### src/rtl/uart_tx_periph.sv
`default_nettype none
// ============================================================================
//  Module      : uart_tx_periph
//  Description : Memory-mapped 8N1 UART transmitter with a small TX FIFO,
//                programmable baud divisor and pollable status register.
//  Revision    : 1.0 - initial release
// ============================================================================
module uart_tx_periph #(
  parameter int FIFO_DEPTH   = 4,
  parameter int BAUD_DIV_RST = 867
) (
  input  logic        clk,
  input  logic        reset,
  input  logic        sel,
  input  logic        we,
  input  logic [3:0]  addr,
  input  logic [31:0] wData,
  output logic [31:0] rData,
  output logic        tx
);

  localparam int            PW      = $clog2(FIFO_DEPTH);
  localparam int            CW      = PW + 1;
  localparam logic [CW-1:0] DEPTH_C = CW'(FIFO_DEPTH);

  localparam logic [1:0] REG_TXDATA  = 2'd0;
  localparam logic [1:0] REG_STATUS  = 2'd1;
  localparam logic [1:0] REG_BAUDDIV = 2'd2;

  typedef enum logic [1:0] {
    S_IDLE  = 2'd0,
    S_START = 2'd1,
    S_DATA  = 2'd2,
    S_STOP  = 2'd3
  } state_t;

  state_t        state_q;
  logic [7:0]    fifo_mem_q [FIFO_DEPTH];
  logic [PW-1:0] wr_ptr_q;
  logic [PW-1:0] rd_ptr_q;
  logic [CW-1:0] count_q;
  logic [CW-1:0] count_d;
  logic          ovf_q;
  logic [15:0]   baud_div_q;
  logic [15:0]   baud_cnt_q;
  logic [7:0]    shift_q;
  logic [2:0]    idx_q;
  logic          tx_q;

  logic wr_en;
  logic push_req;
  logic push;
  logic pop;
  logic full;
  logic empty;
  logic busy;
  logic tick;
  logic status_wr;
  logic baud_wr;
  logic unused_bits;

  assign wr_en     = sel & we;
  assign push_req  = wr_en & (addr[3:2] == REG_TXDATA);
  assign status_wr = wr_en & (addr[3:2] == REG_STATUS);
  assign baud_wr   = wr_en & (addr[3:2] == REG_BAUDDIV);
  assign full      = (count_q == DEPTH_C);
  assign empty     = (count_q == '0);
  // A push while full is dropped regardless of a same-cycle pop.
  assign push      = push_req & ~full;
  assign pop       = (state_q == S_IDLE) & ~empty;
  assign busy      = (state_q != S_IDLE);
  // >= compare so a smaller divisor written mid-bit cannot strand the counter.
  assign tick      = busy & (baud_cnt_q >= baud_div_q);
  assign tx        = tx_q;

  // Byte-offset low bits and upper write-data bits carry no meaning here.
  assign unused_bits = ^{addr[1:0], wData[31:16]};

  // FIFO occupancy next-state from push/pop.
  always_comb begin
    count_d = count_q;
    case ({push, pop})
      2'b10:   count_d = count_q + CW'(1);
      2'b01:   count_d = count_q - CW'(1);
      default: count_d = count_q;
    endcase
  end

  // FIFO storage; contents are meaningless once the pointers reset.
  always_ff @(posedge clk) begin
    if (reset && push) begin
      fifo_mem_q[wr_ptr_q] <= wData[7:0];
    end
  end

  // FIFO pointers, occupancy, sticky overflow and baud divisor register.
  always_ff @(posedge clk) begin
    if (!reset) begin
      wr_ptr_q   <= '0;
      rd_ptr_q   <= '0;
      count_q    <= '0;
      ovf_q      <= 1'b0;
      baud_div_q <= 16'(BAUD_DIV_RST);
    end else begin
      if (push) begin
        wr_ptr_q <= wr_ptr_q + PW'(1);
      end
      if (pop) begin
        rd_ptr_q <= rd_ptr_q + PW'(1);
      end
      count_q <= count_d;
      if (push_req && full) begin
        ovf_q <= 1'b1;
      end else if (status_wr && wData[3]) begin
        ovf_q <= 1'b0;
      end
      if (baud_wr) begin
        baud_div_q <= wData[15:0];
      end
    end
  end

  // Serialiser FSM with baud counter; tx is registered from the current state.
  always_ff @(posedge clk) begin
    if (!reset) begin
      state_q    <= S_IDLE;
      shift_q    <= '0;
      idx_q      <= '0;
      baud_cnt_q <= '0;
      tx_q       <= 1'b1;
    end else begin
      if (!busy || tick) begin
        baud_cnt_q <= '0;
      end else begin
        baud_cnt_q <= baud_cnt_q + 16'd1;
      end
      case (state_q)
        S_IDLE: begin
          tx_q <= 1'b1;
          if (!empty) begin
            shift_q <= fifo_mem_q[rd_ptr_q];
            idx_q   <= '0;
            state_q <= S_START;
          end
        end
        S_START: begin
          tx_q <= 1'b0;
          if (tick) begin
            state_q <= S_DATA;
          end
        end
        S_DATA: begin
          tx_q <= shift_q[0];
          if (tick) begin
            shift_q <= {1'b0, shift_q[7:1]};
            idx_q   <= idx_q + 3'd1;
            if (idx_q == 3'd7) begin
              state_q <= S_STOP;
            end
          end
        end
        S_STOP: begin
          tx_q <= 1'b1;
          if (tick) begin
            state_q <= S_IDLE;
          end
        end
        default: begin
          tx_q    <= 1'b1;
          state_q <= S_IDLE;
        end
      endcase
    end
  end

  // RAM-like combinational read mux; deselected reads return zero.
  always_comb begin
    rData = '0;
    if (sel) begin
      case (addr[3:2])
        REG_STATUS:  rData = {23'd0, 5'(count_q), ovf_q, busy, empty, full};
        REG_BAUDDIV: rData = {16'd0, baud_div_q};
        default:     rData = '0;
      endcase
    end
  end

endmodule
`default_nettype wire

### config.mk
export PLATFORM = asap7
export DESIGN_NAME = uart_tx_periph
export DESIGN_NICKNAME = d
export VERILOG_FILES = /design/src/rtl/uart_tx_periph.sv
export SDC_FILE = /design/constraint.sdc
export NUM_CORES = 1
export LEC_CHECK = 0
export BUFFER_PORTS_ARGS = -buffer_cell BUFx2_ASAP7_75t_R
export CAP_MARGIN = 0
export CORE_ASPECT_RATIO = 0.7
export CORE_MARGIN = 0.5
export CORE_UTILIZATION = 25
export CORNER = WC
export DETAILED_ROUTE_END_ITERATION = 10
export PLACE_DENSITY_LB_ADDON = 0.2
export SLEW_MARGIN = 10
export SYNTH_ARGS = -nofsm -noshare
export SYNTH_HDL_FRONTEND = slang
export SYNTH_SLANG_ARGS = --single-unit
### constraint.sdc
# times in ps, capacitances in fF
create_clock -name clk -period 695 [get_ports clk]
set_input_delay 104.25 -clock clk [delete_from_list [all_inputs] [get_ports clk]]
set_output_delay 104.25 -clock clk [all_outputs]
set_load 2 [all_outputs]
==> results of run 1 <==
-- layout by cell type, fill, tap and decap left out, types with 2 or more instances in the layout --
cell       n
DFFHQNx1  87
XNOR2x2   14
NAND2x1   76
OR5x2      2
TIELOx1   16
MAJx2      3
INVx1     60
OAI21x1    7
BUFx4      9
AND3x1    18
OA211x2   40
OA21x2    37
AND3x2     5
OAI22x1    6
AO211x2    2
AO21x1    26
AO22x1     5
AOI21x1    4
OR3x1     24
XOR2x2     3
NOR2x1    13
AND4x1    13
BUFx2     43
AND2x2    11
INVx3      2
OR2x2     13
-- cells by family (layout without fill, tap and decap cells) --
family / after synthesis / in the layout / synth area share [%]
fa+ha+maj: 3 / 3 / 0.587
other cells: 1 / 16 / 0.0652
compound gates: 132 / 132 / 22.2
flops: 88 / 88 / 38.3
simple gates: 179 / 179 / 24.1
xor+xnor: 18 / 18 / 4.33
buf+inv: 120 / 117 / 10.4
-- stage by stage --
stage	std cells	util [%]	hold WS (ps)	setup slack [ps]	power, mW
after floorplan	556	-	79.1	138	0.253
after global placement	638	26.3	81.1	103	0.264
after detailed placement	638	26.3	82.1	99.7	0.264
after CTS	653	27.1	41.7	93.7	0.340
after global routing	653	27.1	36.6	77.5	0.350
final	653	27.1	45.2	99.0	0.337
-- routing by layer --
layer / wire length [um] / up-vias / track usage [%]
M7: 0 / - / 0
M6: 0 / 0 / 0
M5: 35 / 0 / 1.41
M4: 83 / 43 / 2.17
M3: 572 / 167 / 9.89
M2: 636 / 2401 / 13.5
M1: - / 1788 / -
-- worst max-delay path by stage --
stage                        startpoint             end  cells after the start
after floorplan           baud_cnt_q[3]  baud_cnt_q[15]                      7
after global placement    baud_div_q[6]   baud_cnt_q[4]                      7
after detailed placement  baud_div_q[6]   baud_cnt_q[4]                      7
after CTS                 baud_div_q[6]  baud_cnt_q[11]                      7
after global routing      baud_div_q[6]  baud_cnt_q[11]                      7
final                     baud_div_q[6]   baud_cnt_q[4]                      7
-- state kept, by name (all words and copies together), names as in the netlist, named ones only --
name and count:
ovf_q 1, rd_ptr_q 2, shift_q 8, count_q 3, baud_cnt_q 16, baud_div_q 16, idx_q 3, fifo_mem_q 32
state_q 2, wr_ptr_q 2, tx 1
-- final cells by class --
type,instances,area (sq um)
inverter,60,2.62
tap,100,2.92
timing repair buffer,42,3.06
tie,16,0.700
clock buffer,12,1.63
clock inverter,3,0.262
fill,1158,192
sequential,88,25.7
multi-input combinational,332,34.3
-- worst register-to-register path: cells and delay by family, from the launching register on --
| family | cells | stage delay [ps] |
|---|---|---|
| compound gates | 3 | 167 |
| simple gates | 3 | 224 |
| xor+xnor | 1 | 69 |
| flops | 1 | 116 |
-- power by group --
part | internal (mW) | switching (mW) | leakage, nW | total (mW)
Sequential | 0.142 | 0.0149 | 257 | 0.158
Combinational | 0.0558 | 0.0450 | 602 | 0.101
Clock | 0.0372 | 0.0409 | 34.2 | 0.0781
Total | 0.235 | 0.101 | 893 | 0.337
==> impl_metrics.yaml, run 1 <==
placement:
  portBuffers: 38
  place_congestion: 0.515
  place_hpwl_um: 962
  place_area_sq_um: 69.3
clock_tree:
  post-cts-setup-buffer-count: 0
  holdBufCountCts: 0
  clk_pin_slew_ps: 40
  clock_latency_ps: 98
  cts_tree: "done"
  cts_resized: 0
  root_buffer: "BUFx4"
  htreeDepth: 3
  clock_sink_count: 88
  cts_max_path_buffers: 2
  cts_buffers: 9
final_layout:
  syn_to_final_growth_pct: 6.22
  n_antenna_cell: 0
  drive_gt1_share_pct: 34.9
  final_cell_area_sq_um: 71.2
  final_nets: 589
logic_synthesis:
  syn_avg_cell_area_sq_um: 0.124
  ys_types: 34
  synthTopCellsByCount: "88 x DFFHQNx1, 76 x NAND2x1, 60 x BUFx2, 60 x INVx1, 40 x OA211x2"
  synth_area_leader_cell: "DFFHQNx1"
  synth_area_leaders: "DFFHQNx1 38%, NAND2x1 9.9%, OA211x2 7.0%"
  yosysMostFrequentCell: "DFFHQNx1"
  synth-seq-cells: 88
  seq_area_frac_synth_pct: 38.3
  ys_async_sr_fraction_pct: 0
  synth_area_sq_um: 67.0
  syn_inst: 541
  synth_top_area_share_pct: 38.3
  ys_warn_count: 1
  synthFlopType: "DFFHQNx1"
setup_path:
  path_class: "reg -> reg"
  cp_slowest_cell: "AND3x1"
  rr_endpoint: "baud_cnt_q[4]"
  reg2reg_from: "baud_div_q[6]"
  critPathTopFamily: "simple AND/OR/NAND/NOR gates"
  cpMostUsedCell: "OA211x2"
  required_ps: 771
  r2r_cells: 7
  critPathLaunchType: "register"
  cp_num_buf_inv: 0
  cp_max_fo: 16
  critPathMaxStageDelay_ps: 121
  crit_chain: "XNOR2x2, OA211x2, NAND2x1, OA211x2, OA211x2, AND3x1, AND3x2"
  r2r_slack_ps: 99
  cp.arrival_ps: 672
  endpoint_kind: "register"
run_status:
  status: "completed"
global_route:
  grt_pass1_wl_um: 2080
  grt-ovfl-total: 0
  grt_pass1_vias: 4120
  grt_usage_pct: 5.51
  grt_max_degree: 33
worst_hold_path:
  whs_path_depth: 3
  hold_class: "in -> reg"
  holdPathEnd: "fifo_mem_q[0][6]"
  min-delay-start: "wData[6]"
timing:
  setup_viol: 0
  worst_pin_slew_ps: 237
  skew_ps: 7.89
  hold_viol_final: 0
  tns_ps: 0
  fin_crit_sh_pct: 85.8
  timing.fmax_mhz: 1680
  slew_headroom_pct: 26.0
  drv_slew: 0
  rsz0062_at_grt: "false"
  final.min_clock_period_ps: 596
routing:
  wirelength_um: 1330
  ant_nets: 0
  vias: 4399
  drt-pass1-iter-count: 4
  drt-initial-drc-count: 112
  drt-wirelength-per-cell_um: 2.03
  viasPerCell: 6.74
  drcViolationCount: 0
die:
  dieHeight_um: 14.7
  die_w_um: 20.6
  io_pins: 73
  initial_core_util_pct: 25.5
  die_area_sq_um: 302
  rows: 50
  coreArea_sq_um: 263
pwr:
  p_leak_nw: 893
  power_density_nw_per_um2: 4740
  peakVddDrop_v: 0.00128
flow_run:
  cap_violations: 0
(Power assumes the default switching activity.)
==> run 2, diff against run 1 <==
--- a/config.mk
+++ b/config.mk
@@ -9,8 +9,9 @@
 export CAP_MARGIN = 0
 export CORE_ASPECT_RATIO = 0.7
 export CORE_MARGIN = 0.5
-export CORE_UTILIZATION = 25
+export CORE_UTILIZATION = 56
 export CORNER = WC
+export CTS_BUF_LIST = BUFx4_ASAP7_75t_R BUFx8_ASAP7_75t_R
 export DETAILED_ROUTE_END_ITERATION = 10
 export PLACE_DENSITY_LB_ADDON = 0.2
 export SLEW_MARGIN = 10
==> impl_metrics.yaml, run 2 (synthesized netlist as in run 1, its figures left out) <==
setup_path:
  critPathLaunchType: "register"
  required_ps: 768
  cp.arrival_ps: 667
  path_class: "reg -> reg"
  endpoint_kind: "register"
  cp_max_fo: 5
  r2r_slack_ps: 101
die:
  dieHeight_um: 10.2
  rows: 33
  die_area_sq_um: 143
  die_w_um: 14.1
  io_pins: 73
  coreArea_sq_um: 116
  initial_core_util_pct: 57.8
timing:
  skew_ps: 6.36
  hold_viol_final: 0
  tns_ps: 0
  rsz0062_at_grt: "false"
  worst_pin_slew_ps: 228
  drv_slew: 0
  final.min_clock_period_ps: 594
  slew_headroom_pct: 28.7
  fin_crit_sh_pct: 85.4
  timing.fmax_mhz: 1680
  setup_viol: 0
  hold_ws_ps: 51.0
routing:
  drcViolationCount: 0
  drt-pass1-iter-count: 4
  wirelength_um: 1120
  vias: 4463
  viasPerCell: 7.18
  drt-wirelength-per-cell_um: 1.80
  drt-initial-drc-count: 83
  ant_nets: 0
placement:
  place_congestion: 0.566
  portBuffers: 38
  place_hpwl_um: 825
global_route:
  grt-ovfl-total: 0
  grt_pass1_wl_um: 1820
  grt_usage_pct: 10.1
  grt_pass1_vias: 4020
  grt_max_degree: 33
pwr:
  clkPwrFrac_pct: 21.8
  peakVddDrop_v: 0.00187
  swShare_pct: 29.0
  p_leak_nw: 894
  power_density_nw_per_um2: 4680
  seqPwrFrac_pct: 47.9
  p_sw_mw: 0.0956
  combPwrFrac_pct: 30.3
  p_int_mw: 0.233
clock_tree:
  cts_tree: "done"
  holdBufCountCts: 0
  cts_resized: 0
  clk_pin_slew_ps: 39
  cts_max_path_buffers: 2
  post-cts-setup-buffer-count: 0
  clock_sink_count: 88
  root_buffer: "BUFx4"
  clock_latency_ps: 93
  cts_buffers: 9
  htreeDepth: 3
final_layout:
  syn_to_final_growth_pct: 4.94
  final_cell_mix: "87 x DFFHQNx1, 76 x NAND2x1, 60 x INVx1"
  layout_commonest_cell: "DFFHQNx1"
  top_regs: "fifo_mem_q (32), baud_cnt_q (16), baud_div_q (16)"
  final_util_pct: 60.7
  largest_register_ffs: 32
  n_antenna_cell: 0
  largest_register: "fifo_mem_q"
  final_nets: 591
  drive_gt1_share_pct: 35.3
worst_hold_path:
  hold_class: "in -> reg"
flow_run:
  cap_violations: 0
run_status:
  status: "completed"
run 2: final timing paths:
kind | startpoint | cells after the start | to
setup / recovery | baud_cnt_q[3] | 7 | baud_cnt_q[15]
hold / removal | wData[6] | 3 | fifo_mem_q[0][6]
setup reg to reg | baud_cnt_q[3] | 7 | baud_cnt_q[15]
hold reg to reg | fifo_mem_q[0][6] | 1 | fifo_mem_q[0][6]
run 2: routing by layer:
metal  wire length, um  share of wire (%)  up-vias  track usage [%]
M1                   -                  -     1793                -
M2                 471                 42     2368             25.0
M3                 503                 45      260             18.7
M4                 113                 10       42             2.95
M5                  29                2.6        0             2.55
M6                   0                  0        0                0
M7                   0                  0        -                0
run 2: power by group through the flow:
stage / sequential, mW / combinational (mW) / clock, mW
6_report: 0.158 / 0.0998 / 0.0720
5_1_grt: 0.159 / 0.105 / 0.0758
4_1_cts: 0.158 / 0.0996 / 0.0727
3_5_place_dp: 0.163 / 0.0993 / 0
3_3_place_gp: 0.162 / 0.0984 / 0
2_1_floorplan: 0.156 / 0.0967 / 0
run 2: critical path, stage by stage, from the launching register on:
cell and delay [ps]:
DFFHQNx1 108, OR5x2 107, OR5x2 110, OR4x2 87, OR3x1 61, OR2x2 47
XNOR2x1 21, AND2x4 30
run 2: area by class of cell:
cell class / count / area (sq um)
Fill cell: 592 / 45.6
Clock inverter: 2 / 0.146
Timing Repair Buffer: 44 / 3.30
Tie cell: 16 / 0.700
Sequential cell: 88 / 25.7
Inverter: 60 / 2.62
Multi-Input combinational cell: 332 / 34.3
Clock buffer: 14 / 1.65
Tap cell: 66 / 1.92
run 2: through the flow:
| step | cell area [sq um] | std cells | power [mW] | worst slack (ps) |
|---|---|---|---|---|
| floorplan | 67.7 | 556 | 0.253 | 138 |
| global placement | 68.3 | 604 | 0.261 | 114 |
| detailed placement | 68.3 | 604 | 0.262 | 109 |
| CTS | 70.1 | 620 | 0.330 | 103 |
| global route | 70.3 | 622 | 0.339 | 84.8 |
| finish | 70.3 | 622 | 0.329 | 101 |
==> run 3, diff against run 2 <==
--- a/config.mk
+++ b/config.mk
@@ -5,6 +5,7 @@
 export SDC_FILE = /design/constraint.sdc
 export NUM_CORES = 1
 export LEC_CHECK = 0
+export ABC_AREA = 1
 export BUFFER_PORTS_ARGS = -buffer_cell BUFx2_ASAP7_75t_R
 export CAP_MARGIN = 0
 export CORE_ASPECT_RATIO = 0.7
==> impl_metrics.yaml, run 3 <==
routing:
  dr_wl_m3_um: 613
  viasPerCell: 6.94
  drt-initial-drc-count: 78
  wl_m2_um: 590
  wirelength_um: 1360
  drt-wirelength-per-cell_um: 1.88
  drt-pass1-iter-count: 3
  ant_nets: 0
  drcViolationCount: 0
  dr_wl_m4_um: 119
  vias: 5000
clock_tree:
  cts_buffers: 9
  root_buffer: "BUFx4"
  htreeDepth: 3
  cts_max_path_buffers: 2
  holdBufCountCts: 0
  clock_latency_ps: 99
  cts_resized: 0
  clock_sink_count: 88
  clk_pin_slew_ps: 42
  post-cts-setup-buffer-count: 0
  cts_tree: "done"
logic_synthesis:
  seq_area_frac_synth_pct: 32.6
  synthFlopType: "DFFHQNx1"
  synth_top_area_share_pct: 32.6
  synthTopCellsByCount: "88 x DFFHQNx1, 82 x AO21x1, 78 x NOR2x1"
  synth-seq-cells: 88
  ys_async_sr_fraction_pct: 0
  ys_warn_count: 1
  yosysMostFrequentCell: "DFFHQNx1"
  synth_area_sq_um: 78.8
  ys_types: 36
  syn_inst: 626
  syn_avg_cell_area_sq_um: 0.126
  synth_area_leader_cell: "DFFHQNx1"
  synth_area_leaders: "DFFHQNx1 33%, AO21x1 9.1%, NOR2x1 8.7%"
setup_path:
  r2r_cells: 10
  path_class: "reg -> reg"
  reg2reg_from: "baud_cnt_q[10]"
  r2r_slack_ps: 163
  required_ps: 770
  cp_max_fo: 21
  critPathLaunchType: "register"
  worstSetupStartpoint: "baud_cnt_q[10]"
  rr_endpoint: "shift_q[1]"
  cp_slowest_cell: "DFFHQNx1"
  cp.arrival_ps: 608
  crit_chain: "XOR2x1, NOR2x1, NAND2x1, NOR2x2, INVx2, OAI21x1, AOI21x1, BUFx2, OAI21x1, NOR2x2"
  crit_end: "shift_q[1]"
  critPathMaxStageDelay_ps: 140
  endpoint_kind: "register"
placement:
  place_congestion: 0.557
  portBuffers: 38
  dp.cells: 704
  post-place-ws_ps: 171
  place_hpwl_um: 1020
timing:
  skew_ps: 7.47
  setup_viol: 0
  timing.fmax_mhz: 1880
  rsz0062_at_grt: "false"
  fin_crit_sh_pct: 76.6
  slew_headroom_pct: 24.2
  final.min_clock_period_ps: 532
  worst_pin_slew_ps: 243
  hold_viol_final: 0
  setup_slack_ps: 163
  tns_ps: 0
  drv_slew: 0
final_layout:
  fill_cells: 724
  drive_gt1_share_pct: 26.1
  top_regs: "fifo_mem_q (32), baud_cnt_q (16), baud_div_q (16)"
  n_antenna_cell: 0
  syn_to_final_growth_pct: 3.48
  final_cell_count_no_fill: 720
  final_cell_mix: "88 x DFFHQNx1, 82 x AO21x1, 78 x NOR2x1"
  largest_register_ffs: 32
  final_nets: 683
  final_util_pct: 59.5
  layout_commonest_cell: "DFFHQNx1"
  largest_register: "fifo_mem_q"
die:
  dieHeight_um: 10.9
  rows: 36
  coreArea_sq_um: 137
  die_w_um: 15.2
  io_pins: 73
  initial_core_util_pct: 57.5
  die_area_sq_um: 166
global_route:
  grt_max_degree: 26
  grt_pass1_wl_um: 2220
  grt_usage_pct: 10.6
  grt_pass1_vias: 4676
  grt-ovfl-total: 0
pwr:
  p_leak_nw: 1000
  power_density_nw_per_um2: 4700
  peakVddDrop_v: 0.00166
worst_hold_path:
  hold_class: "in -> reg"
run_status:
  status: "completed"
flow_run:
  cap_violations: 0
## run 3: cell count changes after synthesis, sizes merged, moves of 13 or more
| cell | delta |
|---|---|
| NOR2 | +84 |
| AO21 | +56 |
| OA211 | -38 |
| OAI21 | +31 |
| NAND2 | -25 |
| AOI21 | +22 |
| OR3 | -21 |
| XOR2 | +13 |
## run 3: worst min path at each step
stage	startpoint	end	cells after the start
after CTS	wData[15]	baud_div_q[15]	2
final	wData[15]	baud_div_q[15]	2
after detailed placement	ovf_q	ovf_q	2
after floorplan	count_q[2]	count_q[2]	1
after global placement	ovf_q	ovf_q	2
after global routing	wData[15]	baud_div_q[15]	2
## run 3: area by class of cell
cell class                      count  area (sq um)  area share [%]
Tie cell                           16         0.700           0.858
Multi-Input combinational cell    417          45.3            55.5
Tap cell                           72          2.10            2.57
Clock buffer                       10          1.02            1.25
Sequential cell                    88          25.7            31.5
Timing Repair Buffer               43          3.13            3.84
Inverter                           68          3.13            3.84
Clock inverter                      6         0.539           0.661
## run 3: logic make-up after synthesis
logic type	Yosys count	synth area share, %
AOI/OAI and AO/OA	184	23.9
buffers and inverters	120	9.95
other	1	0.0555
DFF	88	32.6
and+or+nand+nor	209	28.6
xor gates and xnor gates	24	4.98
## run 3: critical path, delay by kind of cell (launching register included)
family                    cells  cell delay (ps)
AOI/OAI and AO/OA             3               84
xor gates and xnor gates      1               56
buffers and inverters         2              115
DFF                           1              140
and+or+nand+nor               4              106
## run 3: report_power, final
group | leakage [nW] | total [mW] | internal (mW) | switching (mW)
clock network | 25.3 | 0.0672 | 0.0241 | 0.0431
registers | 256 | 0.164 | 0.147 | 0.0163
logic | 719 | 0.153 | 0.0708 | 0.0812
total | 1000 | 0.384 | 0.242 | 0.141
## run 3: layer usage
layer,vias up,track usage (%)
M2,2699,27.4
M4,47,3.19
M6,0,0
M3,246,19.0
M7,-,0
M1,2006,-
M5,2,2.71
## run 3: through the flow
stage | area [sq um] | hold slack [ps] | power, mW
3_5_place_dp | 80.0 | 99.4 | 0.322
6_report | 81.6 | 35.7 | 0.384
2_1_floorplan | 79.5 | 91.2 | 0.310
3_3_place_gp | 80.0 | 96.1 | 0.320
5_1_grt | 81.6 | 28.1 | 0.398
4_1_cts | 81.6 | 34.5 | 0.386
